===== src/rtl/servo_ramp_if.sv =====
// ---------------------------------------------------------------------------
// servo_ramp_if
//   Bundles the CPU register bus and the position output of servo_ramp.
//
//   din      CPU write data
//   address  CPU register address
//   w_en     CPU write strobe
//   r_en     CPU read strobe
//   dout     registered read data
//   pos      current commanded position (feeds the servo register din)
//   pos_wr   one-cycle strobe when pos holds a newly issued value
//   busy     high while a ramp is in progress
//
//   master: CPU / SoC side.  slave: the servo_ramp block.
// ---------------------------------------------------------------------------
interface servo_ramp_if;
    logic [7:0] din;
    logic [7:0] address;
    logic       w_en;
    logic       r_en;
    logic [7:0] dout;
    logic [7:0] pos;
    logic       pos_wr;
    logic       busy;

    modport master (
        output din, address, w_en, r_en,
        input  dout, pos, pos_wr, busy
    );

    modport slave (
        input  din, address, w_en, r_en,
        output dout, pos, pos_wr, busy
    );
endinterface


===== src/rtl/servo_ramp.sv =====
// ---------------------------------------------------------------------------
// servo_ramp
//   Memory-mapped slew-rate limiter placed in front of the servo pulse
//   generator. The CPU programs a target angle and a step period in ms; the
//   block walks pos one LSB at a time toward the target and strobes pos_wr
//   for every new value, so the servo never sees an abrupt jump.
//
//   Registers (relative to BASE_ADDRESS):
//     +0 TARGET   R/W  destination position
//     +1 RATE     R/W  ms per step, 0 = jump immediately
//     +2 POSITION R    current pos
//     +3 STATUS   R    {6'b0, done, busy}; read clears done
//                 W    din[7]=1 aborts the ramp (TARGET <= pos)
//
//   Ports:
//     clk  system clock
//     rst  asynchronous active-high reset
//     bus  servo_ramp_if.slave: din/address/w_en/r_en/dout/pos/pos_wr/busy
// ---------------------------------------------------------------------------
module servo_ramp #(
    parameter logic [7:0] BASE_ADDRESS = 8'h00,
    parameter int         CLK_FREQ     = 16000000,
    parameter logic [7:0] RESET_POS    = 8'd128
) (
    input  logic         clk,
    input  logic         rst,
    servo_ramp_if.slave  bus
);

    localparam int TICK_DIV = CLK_FREQ / 1000;
    localparam int PRE_W    = (TICK_DIV > 1) ? $clog2(TICK_DIV) : 1;
    localparam logic [PRE_W-1:0] PRE_LAST = PRE_W'(TICK_DIV - 1);

    localparam logic [1:0] ST_INIT = 2'd0;
    localparam logic [1:0] ST_IDLE = 2'd1;
    localparam logic [1:0] ST_WAIT = 2'd2;
    localparam logic [1:0] ST_STEP = 2'd3;

    logic [1:0]       state_reg,  state_next;
    logic [7:0]       target_reg, target_next;
    logic [7:0]       rate_reg,   rate_next;
    logic [7:0]       pos_reg,    pos_next;
    logic [7:0]       dout_reg,   dout_next;
    logic             pos_wr_reg, pos_wr_next;
    logic             done_reg,   done_next;
    logic [PRE_W-1:0] pre_reg,    pre_next;
    logic [7:0]       tcnt_reg,   tcnt_next;

    logic             busy;
    logic             tick;
    logic [8:0]       tcnt_inc;
    logic [7:0]       target_eff;
    logic [7:0]       pos_step;

    // ------------------------------------------------------------------
    // Address decode and read mux
    // ------------------------------------------------------------------
    logic [3:0] reg_sel;
    logic [7:0] rd_val  [4];
    logic [7:0] rd_term [4];

    assign rd_val[0] = target_reg;
    assign rd_val[1] = rate_reg;
    assign rd_val[2] = pos_reg;
    assign rd_val[3] = {6'b0, done_reg, busy};

    generate
        for (genvar gi = 0; gi < 4; gi++) begin : g_reg
            assign reg_sel[gi] = (bus.address == BASE_ADDRESS + 8'(gi));
            assign rd_term[gi] = (bus.r_en && reg_sel[gi]) ? rd_val[gi] : 8'd0;
        end
    endgenerate

    // A miss or no read returns 0, so OR-ing the gated terms is the mux.
    assign dout_next = rd_term[0] | rd_term[1] | rd_term[2] | rd_term[3];

    logic wr_target, wr_rate, wr_abort, rd_status;
    assign wr_target = bus.w_en && reg_sel[0];
    assign wr_rate   = bus.w_en && reg_sel[1];
    assign wr_abort  = bus.w_en && reg_sel[3] && bus.din[7];
    assign rd_status = bus.r_en && reg_sel[3];

    // ------------------------------------------------------------------
    // Datapath helpers
    // ------------------------------------------------------------------
    assign busy     = (state_reg == ST_WAIT) || (state_reg == ST_STEP);
    assign tick     = (pre_reg == PRE_LAST);
    assign tcnt_inc = {1'b0, tcnt_reg} + 9'd1;

    // The target as it will stand after this edge; IDLE and WAIT react to a
    // write in the same cycle, STEP deliberately uses the registered value.
    assign target_eff = wr_target ? bus.din : target_reg;

    // Only ever moves toward the target, so 0 and 255 cannot wrap.
    assign pos_step = (target_reg > pos_reg) ? pos_reg + 8'd1 : pos_reg - 8'd1;

    // ------------------------------------------------------------------
    // Next-state logic
    // ------------------------------------------------------------------
    always_comb begin
        state_next  = state_reg;
        target_next = target_reg;
        rate_next   = rate_reg;
        pos_next    = pos_reg;
        pos_wr_next = 1'b0;
        done_next   = done_reg;
        tcnt_next   = tcnt_reg;
        pre_next    = tick ? '0 : pre_reg + PRE_W'(1);

        // Read-clear first so any set below takes priority.
        if (rd_status) begin
            done_next = 1'b0;
        end
        if (wr_rate) begin
            rate_next = bus.din;
        end
        if (wr_target) begin
            target_next = bus.din;
        end

        if (wr_abort) begin
            target_next = pos_reg;
            state_next  = ST_IDLE;
            done_next   = 1'b0;
        end else begin
            case (state_reg)
                ST_INIT: begin
                    // Hand the servo register its first value.
                    pos_wr_next = 1'b1;
                    state_next  = ST_IDLE;
                end
                ST_IDLE: begin
                    if (target_eff != pos_reg) begin
                        if (rate_reg == 8'd0) begin
                            pos_next    = target_eff;
                            pos_wr_next = 1'b1;
                            done_next   = 1'b1;
                        end else begin
                            state_next = ST_WAIT;
                            pre_next   = '0;
                            tcnt_next  = 8'd0;
                        end
                    end else if (wr_target) begin
                        done_next = 1'b1;
                    end
                end
                ST_WAIT: begin
                    // Also catches a target that landed on pos during STEP.
                    if (target_eff == pos_reg) begin
                        state_next = ST_IDLE;
                        done_next  = 1'b1;
                    end else if (tick) begin
                        tcnt_next = tcnt_inc[7:0];
                        // >= so a RATE lowered below the count steps on this tick.
                        if (tcnt_inc >= {1'b0, rate_reg}) begin
                            state_next = ST_STEP;
                        end
                    end
                end
                default: begin // ST_STEP
                    tcnt_next = 8'd0;
                    if (pos_reg != target_reg) begin
                        pos_next    = pos_step;
                        pos_wr_next = 1'b1;
                        if (pos_step == target_reg) begin
                            state_next = ST_IDLE;
                            done_next  = 1'b1;
                        end else begin
                            state_next = ST_WAIT;
                        end
                    end else begin
                        state_next = ST_IDLE;
                        done_next  = 1'b1;
                    end
                end
            endcase
        end
    end

    // ------------------------------------------------------------------
    // State registers
    // ------------------------------------------------------------------
    always_ff @(posedge clk or posedge rst) begin
        if (rst) begin
            state_reg  <= ST_INIT;
            target_reg <= RESET_POS;
            rate_reg   <= 8'd0;
            pos_reg    <= RESET_POS;
            dout_reg   <= 8'd0;
            pos_wr_reg <= 1'b0;
            done_reg   <= 1'b0;
            pre_reg    <= '0;
            tcnt_reg   <= 8'd0;
        end else begin
            state_reg  <= state_next;
            target_reg <= target_next;
            rate_reg   <= rate_next;
            pos_reg    <= pos_next;
            dout_reg   <= dout_next;
            pos_wr_reg <= pos_wr_next;
            done_reg   <= done_next;
            pre_reg    <= pre_next;
            tcnt_reg   <= tcnt_next;
        end
    end

    assign bus.dout   = dout_reg;
    assign bus.pos    = pos_reg;
    assign bus.pos_wr = pos_wr_reg;
    assign bus.busy   = busy;

endmodule


===== src/flat_wrapper.sv =====
// flat-port wrapper written by rule: the top's interface ports become plain ports
module servo_ramp_flat 
#(
    parameter logic [7:0] BASE_ADDRESS = 8'h00,
    parameter int         CLK_FREQ     = 16000000,
    parameter logic [7:0] RESET_POS    = 8'd128
)
  (clk, rst, bus_din, bus_address, bus_w_en, bus_r_en, bus_dout, bus_pos, bus_pos_wr, bus_busy);
  servo_ramp_if bus_i ();
  input  logic clk;
  input  logic rst;
  input wire logic [$bits(bus_i.din)-1:0] bus_din;
  input wire logic [$bits(bus_i.address)-1:0] bus_address;
  input wire logic [$bits(bus_i.w_en)-1:0] bus_w_en;
  input wire logic [$bits(bus_i.r_en)-1:0] bus_r_en;
  output wire logic [$bits(bus_i.dout)-1:0] bus_dout;
  output wire logic [$bits(bus_i.pos)-1:0] bus_pos;
  output wire logic [$bits(bus_i.pos_wr)-1:0] bus_pos_wr;
  output wire logic [$bits(bus_i.busy)-1:0] bus_busy;
  assign bus_i.din = bus_din;
  assign bus_i.address = bus_address;
  assign bus_i.w_en = bus_w_en;
  assign bus_i.r_en = bus_r_en;
  assign bus_dout = bus_i.dout;
  assign bus_pos = bus_i.pos;
  assign bus_pos_wr = bus_i.pos_wr;
  assign bus_busy = bus_i.busy;
  servo_ramp #(.BASE_ADDRESS(BASE_ADDRESS), .CLK_FREQ(CLK_FREQ), .RESET_POS(RESET_POS)) u_core (.clk(clk), .rst(rst), .bus(bus_i));
endmodule

===== config.mk =====
export PLATFORM = asap7
export DESIGN_NAME = servo_ramp_flat
export DESIGN_NICKNAME = d
export VERILOG_FILES = /design/src/rtl/servo_ramp_if.sv /design/src/rtl/servo_ramp.sv /design/src/flat_wrapper.sv
export SDC_FILE = /design/constraint.sdc
export NUM_CORES = 1
export LEC_CHECK = 0
export ABC_AREA = 0
export BUFFER_PORTS_ARGS = -buffer_cell BUFx2_ASAP7_75t_R
export CORE_MARGIN = 1
export CORE_UTILIZATION = 40
export CORNER = BC
export DETAILED_ROUTE_END_ITERATION = 7
export GPL_TIMING_DRIVEN = 0
export SLEW_MARGIN = 20
export SYNTH_ARGS = -nofsm -noshare
export SYNTH_HDL_FRONTEND = slang
export SYNTH_SLANG_ARGS = --single-unit
export TNS_END_PERCENT = 5

===== constraint.sdc =====
# times in ps, capacitances in fF
create_clock -name clk -period 1110 [get_ports clk]
set_clock_uncertainty 20 [all_clocks]
set_input_delay 111 -clock clk [delete_from_list [all_inputs] [get_ports clk]]
set_output_delay 111 -clock clk [all_outputs]
set_load 1 [all_outputs]

### Yosys cells after proc, flatten, opt, wreduce, memory -nomap -nowiden

Cells that the tools add are included.

| word-level totals | value |
|---|---|
| register bits after elaboration | 58 |
| logic and storage cells | 102 |

| operators by class | value |
|---|---|
| add/subtract/negate cells | 4 |
| order comparisons | 2 |
| equality and inequality tests | 20 |
| muxes and demuxes | 44 |
| bitwise gates (word level) | 6 |
| reductions and logical operators | 17 |

Operators with widths:

| kind | count |
|---|---|
| 8-bit two-way mux | 13 |
| 14-bit two-way mux | 5 |
| 8-bit OR | 3 |
| 8-bit one-hot mux with 3 select lines | 1 |
| 2-bit two-way mux | 9 |
| 8-bit by 2-bit equality test with 1-bit output, second input constant | 2 |
| 8-bit equality test | 2 |
| 8-bit zero test | 2 |
| 8-bit inequality test | 2 |
| 8-bit one-hot mux with 2 select lines | 1 |
| 14-bit by 1-bit adder with 14-bit output, second input constant | 1 |
| 14-bit equality test, second input constant | 1 |
| 1-bit two-way mux | 12 |
| 8-bit by 1-bit adder with 9-bit output, second input constant | 1 |
| 9-bit by 8-bit greater-or-equal comparator with 1-bit output | 1 |
| 8-bit by 1-bit adder with 8-bit output, second input constant | 1 |
| 8-bit by 1-bit equality test with 1-bit output, second input constant | 1 |
| 8-bit greater-than comparator | 1 |
| 1-bit logical AND | 8 |
| 8-bit by 1-bit subtractor with 8-bit output, second input constant | 1 |
| 2-bit by 1-bit inequality test with 1-bit output, second input constant | 3 |
| 1-bit one-hot mux with 3 select lines | 2 |
| 2-bit one-hot mux with 3 select lines | 1 |
| 6-bit AND reduction | 1 |
| 14 further kinds | 18 |

### Depth between registers and ports, before layout

| logic depth | value |
|---|---|
| depth in word-level cells | 7 |
| depth in mapped cells | 17 |
| gate-level depth less buffers | 16 |

### Worst setup path after synthesis

OpenSTA, ideal clock, no wires.

| timing path | value |
|---|---|
| path type | register to register |
| start | register u_core.pos_reg[6] (netlist: u_core.bus.pos[6]) |
| end | register u_core.done_reg |
| setup time | 15.3 ps |
| arrival | 373.9 ps |
| data required time | 1074.7 ps |
| setup slack | 700.7 ps |
| cell stages (with the launch flop) | 17 |
| path buffers | 1 |
| period minus slack after synthesis | 409.3 ps |
| cell sequence | DFFASRHQNx1 BUFx6f XOR2x2 OR4x1 OR4x2 OAI21x1 INVx1 FAx1 INVx1 OR5x1 INVx1 OA211x2 AO21x2 XOR2x2 OR4x1 OR4x1 NAND3x1 |

| between the ends | value |
|---|---|
| cells in the longest elaborated chain, start to end | 7 |
| elaborated cells between the ends (all ways) | 14 |

Ends and longest elaborated chain:

| element | line | RTL |
|---|---|---|
| from (decl) | servo_ramp.sv:42 | `logic [7:0] pos_reg, pos_next;` |
| from (signal assigned) | servo_ramp.sv:198 | `pos_reg <= pos_next;` |
| 8-bit by 1-bit subtractor with 8-bit output, or another cell as far along | servo_ramp.sv:95 | `assign pos_step = (target_reg > pos_reg) ? pos_reg + 8'd1 : pos_reg - 8'd1;` |
| 8-bit two-way mux | servo_ramp.sv:95 |  |
| 8-bit equality test | servo_ramp.sv:165 | `if (pos_step == target_reg) begin` |
| 1-bit two-way mux | servo_ramp.sv:165 |  |
| 1-bit two-way mux | servo_ramp.sv:162 | `if (pos_reg != target_reg) begin` |
| 1-bit one-hot mux with 3 select lines (*) | servo_ramp.sv:126 | `case (state_reg)` |
| 1-bit two-way mux (*) | servo_ramp.sv:121 | `if (wr_abort) begin` |
| via u_core.done_next | servo_ramp.sv:45 | `logic done_reg, done_next;` |
| to (signal assigned) | servo_ramp.sv:201 | `done_reg <= done_next;` |
| to (decl) | servo_ramp.sv:45 |  |

The timed path passes the listed nets; every way through them passes the cells marked *.
A chain may end at the register's enable or synchronous reset.

### Final worst setup path

Same ends and word-level chain as after synthesis.

==> summary.md <==
The register with the most flip-flops in the layout has 14 of them. Of all nets on the critical path, the largest fanout is 9. The tools report the number of placed I/O pins as 38. The count of unresolved DRC violations after routing is 0. Max-cap violations in this run came to 0.

Sorting the synthesized cells by area gives the leading types as DFFASRHQNx1_ASAP7_75t_R, AO21x1_ASAP7_75t_R, AND2x2_ASAP7_75t_R. The number of inserted diodes was 0. The die covers 201 µm². Grouping stages by cell kind, the critical path spends the most delay in simple AND/OR/NAND/NOR gates. Routability-driven placement finished with a final weighted congestion of 0.571. Once detail routing completed, the nets flagged for antenna violations numbered 0.

The logs give 4552 for the number of vias in the routed layout and 0.385 mW for the overall power. Setup repair after global routing left no endpoint under its margin. In this run, CTS created clock tree buffers numbering 9. The aggregate routed wire length is 1320 µm. After detailed placement, the total cell area comes to 67.5 µm².

Setup violations remaining at the end of the flow were counted as 0. The final layout contains 574 nets. STA classifies the critical path endpoint as a register.

The cell type of the slowest stage on the worst timing path is DFFASRHQNx1_ASAP7_75t_R. The number of hold violations in the final report was 0; the largest net degree at the start of global routing was 32. TritonCTS built the clock tree.

The tightest slew margin relative to the limit is 0.663, and the register bit total from synthesis is 58. The number of distinct library cells after synthesis is 40, and the post-DP HPWL is 1020 µm. The number of global-route vias before repair was 4130; the detail-routed via count per cell was 7.06.

The critical path runs through a total of 16 cells. The sequential-to-total area share from yosys stat was 0.370. The tools report the number of setup buffers added after CTS as 0. Measured along the y axis, the die boundary spans 14.2 µm. The tools report the global routing usage summed across all routing layers as 0.0839. Counting cells, the worst reg-to-reg path comes to 16. The tools report the number of cell rows as 44. The clock reaches the later pin of the worst-skew pair after 47 ps.

Once the clock tree was built, the resizer swapped 0 gates to a different size. On the final layout, the worst hold slack is 29.8 ps. After global routing the overflow that remains totals 0. The run gives 0.412 as the initial standard-cell utilization of the core. The netlist area before placement is 59.5 µm².

The total power per unit cell area is 5540 nW/µm², and the slew of the pin with the lowest slew margin is 108 ps. The tools report the peak supply drop as 0.00135 V. In this run the standard cell core region covers 144 µm².

Worst min-delay path class: reg2reg. After the first detailed-routing iteration, the DRC count stood at 150. Traced cell by cell, the critical path runs through BUFx6f > XOR2x2 > OR4x1 > OR4x2 > OAI21x1 > INVx1 > FAx1 > INVx1 > OR5x1 > INVx1 > OA211x2 > AO21x2 > XOR2x2 > OR4x1 > OR4x1 > NAND3x1. Highest cell delay on the worst timing path: 43 ps.

The cell count of the worst hold path was 2; the global-route wire length before repair was 2100 µm. The tools report the Yosys warning count as 1. The worst setup path is of the reg2reg kind.

The run gives 1122 ps as the endpoint required time on the critical path. The cell taking the most area after synthesis is DFFASRHQNx1_ASAP7_75t_R. The port buffer count was 37. Dividing the synthesized area by the synthesized cell count gives 0.133 µm².

The number of hold buffers added after CTS was 0. For the worst setup path, the data arrival time is 450 ps. The share of the clock period used by the worst path after layout works out to 0.395. Buffer cell driving the clock tree root: BUFx4_ASAP7_75t_R.

The setup total negative slack was 0 ps; the static leakage was 39.4 nW. The number of pins exceeding their max-slew limit in the final report is 0, and the total number of H-tree levels is 3. For this run, the top clock speed supported by timing is 2280 MHz.

Die width: 14.2 µm. The share of flip-flops with an asynchronous set or reset after synthesis came out at 1.00. The critical path contains buffers and inverters numbering 4 combined.

The number of optimization iterations in the first detailed-route pass was 3. The flow ran to the end, and the final reports show no timing, DRC or antenna violations. The number of clock sinks was 58; the area growth from synthesis to layout was 16.7%.

The clock transition at the registers of the reported paths came out at 15 ps. Number of standard cells after synthesis: 447. The final design instance area without fill was 69.4 µm². The portion of synthesized cell area occupied by the leading cell type is 0.370, and the routed length per instance is 2.05 µm.

The proportion of layout cells with a drive suffix above 1 was 0.359. Counting tap cells, the placed design contains a total of 630 instances. Once layout is complete, the cells apart from fillers number 645. Most used flip-flop cell after synthesis: DFFASRHQNx1_ASAP7_75t_R. Kind of start point of the critical path: a register. Minimum clock period after layout: 438 ps. The run gives 2 as the largest buffer count on any clock path.
## per-layer routing
layer,routed length (µm),vias to the layer above,global-route usage,share of wire
M7,0,-,0,0
M6,0,0,0,0
M5,29,0,0.0220,0.022
M4,103,30,0.0245,0.078
M3,625,233,0.159,0.47
M2,565,2582,0.205,0.43
M1,-,1707,-,-
## synthesized netlist by cell type (10+ instances only)
master	n
XNOR2x2_ASAP7_75t_R	18
OR4x1_ASAP7_75t_R	11
OA21x2_ASAP7_75t_R	24
DFFASRHQNx1_ASAP7_75t_R	58
NAND2x1_ASAP7_75t_R	27
AND3x1_ASAP7_75t_R	25
BUFx2_ASAP7_75t_R	16
AND2x2_ASAP7_75t_R	33
INVx1_ASAP7_75t_R	53
OR2x2_ASAP7_75t_R	10
OR5x1_ASAP7_75t_R	12
OR3x1_ASAP7_75t_R	21
NOR2x1_ASAP7_75t_R	10
AO21x1_ASAP7_75t_R	41
XOR2x2_ASAP7_75t_R	15
## cells by family after synthesis
group | synth area share
buffers and inverters | 0.0704
AOI/OAI and AO/OA | 0.197
DFF | 0.370
adders and majority gates | 0.0123
xor gates and xnor gates | 0.0920
and+or+nand+nor | 0.258
other | 0.000736
## cell type report
cell class / instances / area [µm²]
fill: 780 / 75.0
multi-input combinational: 312 / 33.2
sequential: 58 / 22.0
timing repair buffer: 38 / 3.02
tap: 88 / 2.57
tie: 58 / 2.54
inverter: 55 / 2.45
clock buffer: 14 / 1.75
buffer: 21 / 1.75
clock inverter: 1 / 0.0729
## placed cells by master, fill, tap and decap left out, types with 3 or more instances in the layout
master / instances
INVx2_ASAP7_75t_R: 3
OR4x1_ASAP7_75t_R: 11
OAI21x1_ASAP7_75t_R: 5
AO21x1_ASAP7_75t_R: 41
NOR2x1_ASAP7_75t_R: 10
AND4x1_ASAP7_75t_R: 5
OA21x2_ASAP7_75t_R: 24
AO22x1_ASAP7_75t_R: 6
DFFASRHQNx1_ASAP7_75t_R: 58
BUFx2_ASAP7_75t_R: 54
MAJx2_ASAP7_75t_R: 4
BUFx4_ASAP7_75t_R: 9
OR3x1_ASAP7_75t_R: 21
AO32x1_ASAP7_75t_R: 3
NAND2x1_ASAP7_75t_R: 27
AND5x1_ASAP7_75t_R: 5
AND3x1_ASAP7_75t_R: 25
XNOR2x2_ASAP7_75t_R: 18
XOR2x2_ASAP7_75t_R: 15
AND2x2_ASAP7_75t_R: 33
TIEHIx1_ASAP7_75t_R: 58
BUFx8_ASAP7_75t_R: 3
OA211x2_ASAP7_75t_R: 9
OR5x1_ASAP7_75t_R: 12
INVx1_ASAP7_75t_R: 52
AOI21x1_ASAP7_75t_R: 4
OR2x2_ASAP7_75t_R: 10
OAI22x1_ASAP7_75t_R: 6
OA222x2_ASAP7_75t_R: 3
AO21x2_ASAP7_75t_R: 3
## final timing paths
kind                                         to         startpoint  slack [ps]
min                           u_core.pre_reg[5]  u_core.pre_reg[5]          30
min in group asynchronous    u_core.tcnt_reg[6]                rst          60
max in group asynchronous  u_core.target_reg[2]                rst         946
min reg2reg                   u_core.pre_reg[5]  u_core.pre_reg[5]          30
max reg2reg                     u_core.done_reg  u_core.bus.pos[6]         672
max                             u_core.done_reg  u_core.bus.pos[6]         672
## power by group
part	leakage, nW	switching, mW	internal, mW
Clock	1.46	0.0290	0.0389
Combinational	31.6	0.107	0.118
Sequential	6.33	0.0134	0.0782
## worst reg2reg max path, stage by stage (launching register included)
cell and delay [ps]:
DFFASRHQNx1_ASAP7_75t_R 43, BUFx6f_ASAP7_75t_R 18, XOR2x2_ASAP7_75t_R 25, OR4x1_ASAP7_75t_R 32
OR4x2_ASAP7_75t_R 41, OAI21x1_ASAP7_75t_R 20, INVx1_ASAP7_75t_R 15, FAx1_ASAP7_75t_R 29
INVx1_ASAP7_75t_R 16, OR5x1_ASAP7_75t_R 35, INVx1_ASAP7_75t_R 7, OA211x2_ASAP7_75t_R 19
AO21x2_ASAP7_75t_R 17, XOR2x2_ASAP7_75t_R 21, OR4x1_ASAP7_75t_R 26, OR4x1_ASAP7_75t_R 30
NAND3x1_ASAP7_75t_R 11
## per-stage QoR
step	utilization	setup slack [ps]
finish	0.481	672
global route	0.481	658
CTS	0.481	672
detailed placement	0.468	675
global placement	0.466	677
floorplan	-	701
(Power assumes the default switching activity.)
